**config.mk**
```make
export PLATFORM = asap7
export DESIGN_NAME = mult_bist_ctrl
export DESIGN_NICKNAME = d
export VERILOG_FILES = /design/src/rtl/mult_bist_ctrl.sv
export SDC_FILE = /design/constraint.sdc
export NUM_CORES = 1
export LEC_CHECK = 0
export CORE_ASPECT_RATIO = 1.4
export CORE_MARGIN = 0.5
export CORE_UTILIZATION = 30
export CORNER = TC
export CTS_CLUSTER_SIZE = 25
export DETAILED_ROUTE_END_ITERATION = 12
export DONT_BUFFER_PORTS = 1
export SYNTH_ARGS = -nofsm -noshare
export SYNTH_HDL_FRONTEND = slang
export SYNTH_SLANG_ARGS = --single-unit
```
**constraint.sdc**
```tcl
# times in ps, capacitances in fF
create_clock -name clk -period 330 [get_ports clk]
set_clock_uncertainty 5 [all_clocks]
set_input_delay 66 -clock clk [delete_from_list [all_inputs] [get_ports clk]]
set_output_delay 66 -clock clk [all_outputs]
set_load 2 [all_outputs]
```
**src/rtl/mult_bist_ctrl.sv**
```systemverilog
// mult_bist_ctrl: LFSR-driven BIST controller for a 64x64 multiplier with a 128-bit MISR (ports: clk, rst, start, abort, golden, f_i -> a_o, b_o, busy, done, pass, signature, pat_cnt)
module mult_bist_ctrl #(
  parameter int N_PATTERNS = 256,
  parameter int SETTLE = 1
) (
  input  logic         clk,
  input  logic         rst,
  input  logic         start,
  input  logic         abort,
  input  logic [127:0] golden,
  input  logic [127:0] f_i,
  output logic [63:0]  a_o,
  output logic [63:0]  b_o,
  output logic         busy,
  output logic         done,
  output logic         pass,
  output logic [127:0] signature,
  output logic [15:0]  pat_cnt
);
  typedef enum logic [1:0] {IDLE, APPLY, CAPTURE, DONE} state_t;
  state_t state, nxt;
  logic [63:0] lfsr, lfsr_nxt;
  logic [3:0] settle_cnt;
  logic [127:0] sig_nxt;
  logic [15:0] cnt_inc;
  logic [7:0] bpat;
  logic idle_like, run, last;
  always_comb begin
    idle_like = state == IDLE || state == DONE;
    run = state == APPLY || state == CAPTURE;
    sig_nxt = {signature[126:0], signature[127] ^ signature[28] ^ signature[26] ^ signature[1]} ^ f_i;
    lfsr_nxt = {lfsr[62:0], lfsr[63] ^ lfsr[62] ^ lfsr[60] ^ lfsr[59]};
    cnt_inc = pat_cnt + 16'd1;
    last = cnt_inc == 16'(N_PATTERNS);
    bpat = cnt_inc[7:6] == 2'd0 ? 8'hAA : cnt_inc[7:6] == 2'd1 ? 8'h55 : cnt_inc[7:6] == 2'd2 ? 8'hFF : 8'h0F;
    nxt = idle_like ? (start ? APPLY : state)
        : abort ? IDLE
        : state == APPLY ? (settle_cnt == 4'(SETTLE - 1) ? CAPTURE : APPLY)
        : last ? DONE : APPLY;
  end
  always_ff @(posedge clk) begin
    if (rst) begin
      state <= IDLE;
      lfsr <= 64'h1;
      settle_cnt <= '0;
      signature <= '0;
      pat_cnt <= '0;
      busy <= 1'b0;
      done <= 1'b0;
      pass <= 1'b0;
      a_o <= '0;
      b_o <= '0;
    end else begin
      state <= nxt;
      busy <= nxt == APPLY || nxt == CAPTURE;
      if (idle_like && start) begin
        lfsr <= 64'h1;
        signature <= '0;
        pat_cnt <= '0;
        settle_cnt <= '0;
        done <= 1'b0;
        pass <= 1'b0;
        a_o <= 64'h1;
        b_o <= {56'b0, 8'hAA};
      end else if (run && abort) begin
        done <= 1'b0;
        pass <= 1'b0;
        a_o <= '0;
        b_o <= '0;
      end else if (state == APPLY) begin
        settle_cnt <= nxt == CAPTURE ? 4'd0 : settle_cnt + 4'd1;
      end else if (state == CAPTURE) begin
        signature <= sig_nxt;
        lfsr <= lfsr_nxt;
        pat_cnt <= cnt_inc;
        settle_cnt <= '0;
        done <= last;
        pass <= last && sig_nxt == golden;
        a_o <= last ? 64'd0 : lfsr_nxt;
        b_o <= last ? 64'd0 : {56'b0, bpat};
      end
    end
  end
endmodule

```
## Word-level counts from Yosys, hierarchy flattened

Index checks and enable logic that the tools add are counted.

- Output and inout port bits: 275
- Bits in registers: 289
- Word-level logic and storage cells: 72

- Add/sub/neg operators: 2
- Equality and inequality tests: 10
- Muxes and demuxes: 22
- Bitwise logic cells: 9
- Reduce and logical (&&, ||, !) cells: 17

Operators with widths:

| kind | count |
|---|---|
| $eq 128x128->1 | 1 |
| $xor 128x128->128 | 1 |
| $mux 64 | 1 |
| $mux 8 | 8 |
| $add 16x1->16 const B | 1 |
| $eq 16x9->1 const B | 1 |
| $mux 2 | 6 |
| $mux 4 | 3 |
| $eq 2x2->1 const B | 4 |
| $eq 2x1->1 const B | 3 |
| $reduce_and 2->1 | 3 |
| $xor 1x1->1 | 6 |
| $add 4x1->4 const B | 1 |
| $logic_not 2->1 | 2 |
| $logic_not 4->1 | 1 |
| $mux 1 | 4 |
| $logic_and 1x1->1 | 3 |
| $logic_or 1x1->1 | 3 |
| $ne 3x1->1 const B | 1 |
| $reduce_and 3->1 | 1 |
| $reduce_bool 3->1 | 1 |
| $reduce_or 3->1 | 1 |
| $not 1->1 | 2 |
| $reduce_bool 2->1 | 1 |
| $reduce_or 2->1 | 1 |

## Longest topological paths before layout

Gate-level depths: netlist (run 1).

- Depth in word-level cells: 10
- Depth in mapped cells: 10

## Least setup slack after synthesis (run 1)

OpenSTA, ideal clock, no wires.

- Kind: flip-flop to flip-flop
- Start point: register pat_cnt[4]
- End point: register a_o[19]
- Arrival time: 330.7 ps
- Required time: 316.3 ps
- Setup time: 8.7 ps
- Cell stages (with the launch flop): 11
- Path slack: -14.4 ps
- Period minus slack after synthesis: 344.4 ps
- Path buffers: 3
- Cell sequence: DFFHQNx1 -> OR4x1 -> OR4x1 -> BUFx6f -> OR4x1 -> AOI21x1 -> BUFx6f -> BUFx6f -> OR3x1 -> OA21x2 -> NOR2x2

- Cells in the longest elaborated chain, start to end: 3

RTL lines:

| what | RTL line | RTL |
|---|---|---|
| from (decl) | 18 | `output logic [15:0] pat_cnt` |
| from (signal assigned) | 75 | `pat_cnt <= cnt_inc;` |
| $add 16x1->16 | 33 | `cnt_inc = pat_cnt + 16'd1;` |
| $eq 16x9->1 | 34 | `last = cnt_inc == 16'(N_PATTERNS);` |
| $mux 64 | 79 | `a_o <= last ? 64'd0 : lfsr_nxt;` |
| to (signal assigned) | 79 |  |
| to (decl) | 12 | `output logic [63:0] a_o,` |

Every way passes these cells.
A chain may end at the register's enable or synchronous reset.

## Worst setup path after layout (run 1)

- Start point: register pat_cnt[1]
- End point: register a_o[15]

The elaborated chain is that of the path after synthesis.

==> flow_summary.yaml, run 1 <==
worst_setup_path:
  critPathBufInv: 2
  cpPeakStageDelay_ps: 55
  crit_path_end_kind: "register"
  cp_top_family: "simple AND/OR/NAND/NOR gates"
  cp.arrival_ps: 419
  crit_path_frequent_cell: "OR4x1"
  worstPathRequired_ps: 402
  crit_slowest_cell: "DFFHQNx1"
  critPathLaunchType: "register"
  crit_type: "register to register"
  crit_chain: "OR4x1, OR4x1, OR4x1, AOI21x1, BUFx6f, BUFx12f, OR3x1, OA21x2, NOR2x1"
  critPathMaxFanout: 15
job:
  max-cap-violations: 0
clock_tree:
  cts_tree: "done"
  insertion_delay_ps: 90
  htreeDepth: 1
  root_buffer: "BUFx8"
  cts.clk_slew.worst_paths_ps: 17
  cts.sink_count: 285
  numCtsBuffers: 17
  clk_path_buf_depth: 3
sta:
  max_freq_mhz: 2880
  rsz0062_at_grt: "yes"
  slew_viol_final: 0
  finalCritPeriodShare_pct: 105
  setup_viol: 61
  relSlewSlack_pct: 57.4
  layout_setup_ws_ps: -17.1
  tns_ps: -680
  fin_crit_ps: 347
  finalHoldViolations: 0
  worst_slew_pin_slew_ps: 136
placement:
  port-buffer-count: 0
  numPlacedInstances: 2018
  pre_cts_ws_ps: -12.0
  dpl.hpwl_um: 5660
  place.gp.congestion: 0.679
drt:
  wl_m3_um: 3510
  drc: 0
  route.m4.wl_um: 844
  wl_m2_um: 2120
  ant_nets: 0
  first_pass_iters: 4
  wl_per_cell_um: 3.31
  num_vias: 15200
  drt_iter0_drc: 394
  drt-vias-per-instance: 7.38
  totalWireLength_um: 6820
power_and_ir_drop:
  power_leakage_nw: 230
  vdd_ir_drop_max_mv: 3.46
  power_density_nw_per_um2: 8590
synthesis:
  synth_area_leader_cell: "DFFHQNx1"
  synth-main-ff-cell: "DFFHQNx1"
  yosysSeqAreaShare_pct: 36.8
  synth_warnings: 1
  synth_most_common_cell: "INVx1"
  ys_types: 31
  ys_seq_elements: 285
  synthCells: 1764
  netlist_area_um2: 226
  synthArstFlopShare_pct: 0
  yosysTopAreaCellShare_pct: 36.8
  synthTopCellsByCount: "INVx1, DFFHQNx1, NAND2x1"
  synth_area_leaders: "DFFHQNx1, XNOR2x2, OA211x2"
  synth.avg_cell_area_um2: 0.128
grt:
  grt_max_degree: 67
  grt_pass1_wl_um: 9360
  overflow: 0
  track_usage_pct: 9.79
  first_global_vias: 14400
status:
  violations: "setup timing"
  status: "finished with violations"
finish:
  fin_cells: 2061
  diodes: 0
  regArea_um2: 83.1
  n_fill_cell: 3374
  multi_input_area_um2: 118
  area_growth_pct: 7.97
  nets: 2071
  final_layout_size_suffix_gt1_share_pct: 39.4
  fin_util_pct: 32.6
floorplanning:
  start_util_pct: 30.2
  rows: 120
  die-area_um2: 809
  die_h_um: 33.5
  core_area_um2: 749
  die_w_um: 24.2
  io_pins: 535
worst_hold_path:
  hp-class: "input pin to register"
==> state kept, by name, summed over array words and instances (netlist names) <==
| register | flops |
|---|---|
| state | 2 |
| signature | 128 |
| a_o | 64 |
| settle_cnt | 4 |
| busy | 1 |
| b_o | 4 |
| pat_cnt | 16 |
| done | 1 |
| pass | 1 |
| lfsr | 64 |
==> routing by layer <==
layer  part of all wire [%]  up-vias  track usage [%]
M6                        0        2                0
M4                       12      255             5.24
M2                       31     8125             17.3
M5                      5.0        6             3.07
M7                    0.015        -                0
M1                        -     5676                -
M3                       52     1137             21.8
==> power breakdown <==
group	switching (mW)	internal, mW	total [mW]
logic	0.145	0.130	0.275
registers	0.00852	1.04	1.05
clock network	0.386	0.388	0.774
==> layout by cell type, fill, tap and decap left out, types with 21 or more instances in the layout <==
cell type	instances
XOR2x2	63
BUFx3	102
OR3x1	81
AND4x1	21
OA211x2	198
DFFHQNx1	285
NOR2x1	52
OA21x2	74
XNOR2x2	153
TIELOx1	56
NOR2x2	30
BUFx6f	23
INVx1	294
NAND2x1	202
==> cell families (layout without fill, tap and decap cells) <==
family / Yosys count / after routing / synth area share, %
and+or+nand+nor: 458 / 458 / 18.9
AOI/OAI and AO/OA: 348 / 348 / 17.8
DFF: 285 / 285 / 36.8
other: 1 / 56 / 0.0194
buffers and inverters: 456 / 458 / 11.1
xor gates and xnor gates: 216 / 216 / 15.3
==> area by class of cell <==
cell class | count | share of cell area, %
Clock buffer | 24 | 2.46
Clock inverter | 5 | 0.484
Inverter | 294 | 5.27
Multi-Input combinational cell | 1022 | 48.3
Sequential cell | 285 | 34.1
Tap cell | 240 | 2.87
Tie cell | 56 | 1.00
Timing Repair Buffer | 135 | 5.57
==> path summary, 6_finish.rpt <==
kind	startpoint	end	slack, ps	depth (start not counted)
hold / removal	start	settle_cnt[3]	2	2
hold reg to reg	b_o[3]	b_o[3]	61	1
setup reg to reg	pat_cnt[1]	a_o[15]	-17	9
setup / recovery	pat_cnt[1]	a_o[15]	-17	9
==> stage by stage <==
| stage | instance area (µm²) | power, mW | hold WS, ps |
|---|---|---|---|
| 5_1_grt | 244 | 2.14 | 0.299 |
| 4_1_cts | 243 | 2.11 | 1.10 |
| 3_5_place_dp | 235 | 1.36 | 58.0 |
| 6_report | 244 | 2.10 | 2.02 |
| 2_1_floorplan | 228 | 1.31 | 51.3 |
| 3_3_place_gp | 235 | 1.36 | 57.6 |
==> worst register-to-register path: stages, from the launching register on <==
cell      delay, ps
DFFHQNx1         55
OR4x1            44
OR4x1            46
OR4x1            50
AOI21x1          18
BUFx6f           25
BUFx12f          35
OR3x1            23
OA21x2           23
NOR2x1           10
==> what timing repair did <==
item	CTS	global route
pin swaps	10	21
gates resized for setup	3	2
setup endpoints to repair	63	62
hold buffers	6	0
setup buffers	3	6
hold endpoints to repair	10	0
Power figures use the tool's default switching activity.
==> run 2: changes to the inputs <==
Settings changed: CORE_UTILIZATION 30 to 45.
==> run 2 against run 1 <==
The run still ends with setup timing unresolved. Die area is 32% lower. Clock power decreased by 3.1%. Total power down 1.7%. Global-route usage increased by 3.4 points. Maximum frequency increased by 4.0%. Hold slack better by 2.1 ps. Count of clock-buffer cells in the layout down 2. First-iteration DRC count shrank 14%. Largest cell class unchanged.
==> flow_summary.yaml, run 2 (same netlist as run 1, synthesis figures left out) <==
status:
  status: "finished with violations"
  violations: "setup timing"
worst_setup_path:
  crit_path_end_kind: "register"
  cpPeakStageDelay_ps: 54
  crit_path_frequent_cell: "OR4x1"
  cp_top_family: "simple AND/OR/NAND/NOR gates"
  cp.arrival_ps: 399
  crit_type: "register to register"
  critPathBufInv: 3
  critPathLaunchType: "register"
  crit_chain: "OR4x1, OR4x1, BUFx3, OAI21x1, AOI21x1, BUFx6f, BUFx12f, OR3x1, OA21x2, NOR2x2"
  worstPathRequired_ps: 395
  crit_slowest_cell: "DFFHQNx1"
  critPathMaxFanout: 22
floorplanning:
  io_pins: 535
  start_util_pct: 45.3
  rows: 98
  die_w_um: 19.9
  die-area_um2: 548
  core_area_um2: 499
  die_h_um: 27.5
drt:
  drc: 0
  drt-vias-per-instance: 7.50
  totalWireLength_um: 6200
  wl_per_cell_um: 3.10
  num_vias: 15000
  first_pass_iters: 4
  drt_iter0_drc: 337
  ant_nets: 0
finish:
  reg_top3: "signature: 128 flops, a_o: 64 flops, lfsr: 64 flops"
  final_cell_mix: "INVx1, DFFHQNx1, NAND2x1"
  diodes: 0
  nets: 2058
  fin_cells: 2002
  largest_register_ffs: 128
  regMostFlops: "signature"
  final_common_cell: "INVx1"
  final_layout_size_suffix_gt1_share_pct: 39.0
  n_fill_cell: 2516
  area_growth_pct: 6.51
grt:
  overflow: 0
  track_usage_pct: 13.2
  first_global_vias: 14100
  grt_pass1_wl_um: 8640
  grt_max_degree: 76
sta:
  max_freq_mhz: 3000
  fin_crit_ps: 334
  worst_slew_pin_slew_ps: 191
  setup_viol: 12
  layout_setup_ws_ps: -3.87
  rsz0062_at_grt: "yes"
  tns_ps: -21.7
  whs_ps: 4.17
  finalHoldViolations: 0
  finalCritPeriodShare_pct: 101
  slew_viol_final: 0
  relSlewSlack_pct: 40.3
power_and_ir_drop:
  p_clk_share_pct: 36.4
  switchingPower_mw: 0.515
  vdd_ir_drop_max_mv: 3.99
  sw_frac_of_total_pct: 25.0
  power_density_nw_per_um2: 8560
  seq_power_share_pct: 50.7
  intPower_mw: 1.54
  p_comb_share_pct: 12.9
  power_leakage_nw: 228
  power.total_mw: 2.06
placement:
  port-buffer-count: 0
  place.gp.congestion: 0.651
  dpl.hpwl_um: 5080
  numPlacedInstances: 1962
clock_tree:
  clk_path_buf_depth: 3
  root_buffer: "BUFx8"
  cts_tree: "done"
  cts.clk_slew.worst_paths_ps: 18
  numCtsBuffers: 16
  cts.sink_count: 285
  htreeDepth: 1
  insertion_delay_ps: 87
worst_hold_path:
  hp-class: "input pin to register"
job:
  max-cap-violations: 0
## run 2: final cells by class
type	instances	area [µm²]	area share, %
multi-input combinational	1022	118	48.9
tap	196	5.72	2.38
inverter	294	12.9	5.35
clock buffer	22	5.92	2.46
clock inverter	4	0.569	0.236
timing repair buffer	123	12.3	5.10
sequential	285	83.1	34.5
tie	56	2.45	1.02
## run 2: power groups by stage
stage / Sequential [mW] / Clock [mW] / Combinational, mW
6_report: 1.04 / 0.750 / 0.265
3_3_place_gp: 1.08 / 0 / 0.262
3_5_place_dp: 1.08 / 0 / 0.262
2_1_floorplan: 1.08 / 0 / 0.225
5_1_grt: 1.04 / 0.783 / 0.275
4_1_cts: 1.05 / 0.757 / 0.266
## run 2: worst paths after layout
path / start / end / slack, ps / cells past startpoint
setup / recovery: pat_cnt[5] / a_o[18] / -4 / 10
hold reg to reg: b_o[3] / b_o[3] / 57 / 1
setup reg to reg: pat_cnt[5] / a_o[18] / -4 / 10
hold / removal: abort / a_o[0] / 4 / 3
## run 2: worst register-to-register path, stage by stage (launching register included)
cell and delay (ps):
DFFHQNx1 54, OR4x1 44, OR4x1 42, BUFx3 25, OAI21x1 16, AOI21x1 13, BUFx6f 23, BUFx12f 27
OR3x1 38, OA21x2 22, NOR2x2 9
## run 2: what timing repair did
item | in CTS | in global routing
hold endpoints to repair | 9 | 0
cloned | 0 | 0
setup endpoints to repair | 67 | 73
setup buffers | 5 | 2
resized for setup | 3 | 2
pin swaps | 14 | 13
hold buffers | 7 | 0
## run 2: stage by stage
step                      area, µm²  util, %  worst slack [ps]
final                           241     48.2             -3.87
after global routing            241     48.2             -13.9
after floorplan                 228        -             -13.2
after CTS                       240     48.2            0.0118
after detailed placement        233     46.6             -17.5
after global placement          233     46.6             -15.2
## run 2: routing by layer
metal | GRT usage (%) | wire length (µm)
M2 | 24.9 | 1980
M3 | 27.3 | 3000
M4 | 7.98 | 893
M5 | 4.25 | 325
M6 | 0 | 0
M7 | 0 | 0
==> run 3: changes to the inputs <==
Settings changed: CORE_ASPECT_RATIO 1.4 to 1.2, CORE_UTILIZATION 45 to 25.
==> run 3 against run 2 <==
Largest cell class unchanged. Sequential share of layout area decreased by 1.1 points. Global-route usage decreased by 4.5 points. Hold slack improved by 3.9 ps. Critical endpoint is now signature[98]. First-iteration DRC count increased by 6.2%. Count of clock-buffer cells in the layout unchanged. Combinational power increased by 7.5%. Critical path depth decreased by 3. Wire length increased by 17%. The run still ends with setup timing unresolved. Die area increased by 76%.
==> flow_summary.yaml, run 3 (same netlist as run 1, synthesis figures left out) <==
status:
  status: "finished with violations"
  violations: "setup timing"
drt:
  route.m4.wl_um: 947
  drt-vias-per-instance: 7.26
  wl_m2_um: 2340
  drt_iter0_drc: 358
  wl_m3_um: 3570
  num_vias: 15400
  wl_per_cell_um: 3.41
  totalWireLength_um: 7270
  ant_nets: 0
  drc: 0
  first_pass_iters: 5
power_and_ir_drop:
  vdd_ir_drop_max_mv: 8.64
  power_density_nw_per_um2: 8590
  power_leakage_nw: 238
  power.total_mw: 2.14
finish:
  multi_input_area_um2: 118
  diodes: 0
  n_fill_cell: 3827
  fin_cells: 2129
  largest_register_ffs: 128
  final_common_cell: "INVx1"
  nets: 2076
  final_layout_size_suffix_gt1_share_pct: 39.6
  final_cell_mix: "INVx1, DFFHQNx1, NAND2x1"
  regMostFlops: "signature"
  area_growth_pct: 10.1
  regArea_um2: 83.1
  reg_top3: "signature: 128 flops, a_o: 64 flops, lfsr: 64 flops"
floorplanning:
  start_util_pct: 25.3
  core_area_um2: 894
  rows: 121
  die_h_um: 33.9
  die_w_um: 28.4
  die-area_um2: 965
  io_pins: 535
clock_tree:
  cts.clk_slew.worst_paths_ps: 16
  root_buffer: "BUFx8"
  insertion_delay_ps: 94
  cts.sink_count: 285
  clk_path_buf_depth: 3
  numCtsBuffers: 18
  cts_tree: "done"
  htreeDepth: 1
grt:
  first_global_vias: 14300
  grt_max_degree: 90
  grt_pass1_wl_um: 9730
  overflow: 0
  track_usage_pct: 8.67
worst_setup_path:
  crit_type: "register to register"
  critPathLaunchType: "register"
  worstPathRequired_ps: 406
  critPathBufInv: 3
  crit_chain: "BUFx3, NAND2x1, AND2x2, AOI21x1, BUFx24, BUFx6f, OA211x2"
  crit_path_end_kind: "register"
  cp_top_family: "buffers and inverters"
  crit_start: "state[1]"
  worstReg2RegStart: "state[1]"
  cpPeakStageDelay_ps: 64
  cp.arrival_ps: 443
  critPathMaxFanout: 48
  crit_slowest_cell: "DFFHQNx1"
sta:
  slew_viol_final: 0
  tns_ps: -2344
  fin_crit_ps: 367
  max_freq_mhz: 2730
  setup_viol: 130
  worst_slew_pin_slew_ps: 197
  relSlewSlack_pct: 38.6
  finalCritPeriodShare_pct: 111
  finalHoldViolations: 0
  layout_setup_ws_ps: -36.8
  rsz0062_at_grt: "yes"
placement:
  port-buffer-count: 0
  numPlacedInstances: 2064
  dpl.hpwl_um: 5870
  place.gp.congestion: 0.641
worst_hold_path:
  hp-start: "abort"
  hp-class: "input pin to register"
job:
  max-cap-violations: 0
## run 3: worst register-to-register path, stage by stage (launching register included)
cell and delay (ps):
DFFHQNx1 64, BUFx3 29, NAND2x1 15, AND2x2 31
AOI21x1 26, BUFx24 38, BUFx6f 110, OA211x2 39
## run 3: layout make-up
type | instances | area share, %
Inverter | 294 | 5.18
Multi-Input combinational cell | 1022 | 47.3
Tap cell | 303 | 3.55
Sequential cell | 285 | 33.4
Tie cell | 56 | 0.985
Timing Repair Buffer | 139 | 6.54
Clock inverter | 8 | 0.604
Clock buffer | 22 | 2.43
## run 3: per-layer routing
| layer | up-vias | share of wire [%] | GRT usage, % |
|---|---|---|---|
| M1 | 5686 | - | - |
| M7 | - | 0 | 0 |
| M2 | 8245 | 32 | 16.1 |
| M4 | 265 | 13 | 4.75 |
| M5 | 6 | 5.7 | 3.24 |
| M6 | 0 | 0 | 0 |
| M3 | 1245 | 49 | 18.2 |
## run 3: final timing paths
path	cells after the start	to	slack, ps
worst min-delay path	3	a_o[0]	8
worst max-delay path	7	signature[98]	-37
worst min register to register	1	b_o[3]	58
worst max register to register	7	signature[98]	-37
## run 3: timing repair
action,in CTS,in global routing
endpoints found under the hold margin,16,0
pin swaps,36,23
setup endpoints to repair,112,136
hold buffers,11,0
setup buffers,7,6
gates resized for setup,8,31
gates cloned,4,8
## run 3: per-stage QoR
stage | utilization [%] | worst slack [ps] | area (µm²) | hold WS [ps]
finish | 27.8 | -36.8 | 249 | 8.04
global route | 27.8 | -35.2 | 249 | 2.43
CTS | 27.5 | -8.73 | 246 | 0.115
detailed placement | 26.3 | -13.7 | 235 | 57.7
global placement | 26.3 | -17.0 | 235 | 58.3
floorplan | - | -13.2 | 228 | 51.3
## run 3: report_power, final
group | total [mW] | leakage, nW | switching, mW | internal, mW
Combinational | 0.285 | 165 | 0.147 | 0.138
Clock | 0.806 | 10.5 | 0.405 | 0.401
Sequential | 1.05 | 62.4 | 0.00887 | 1.04
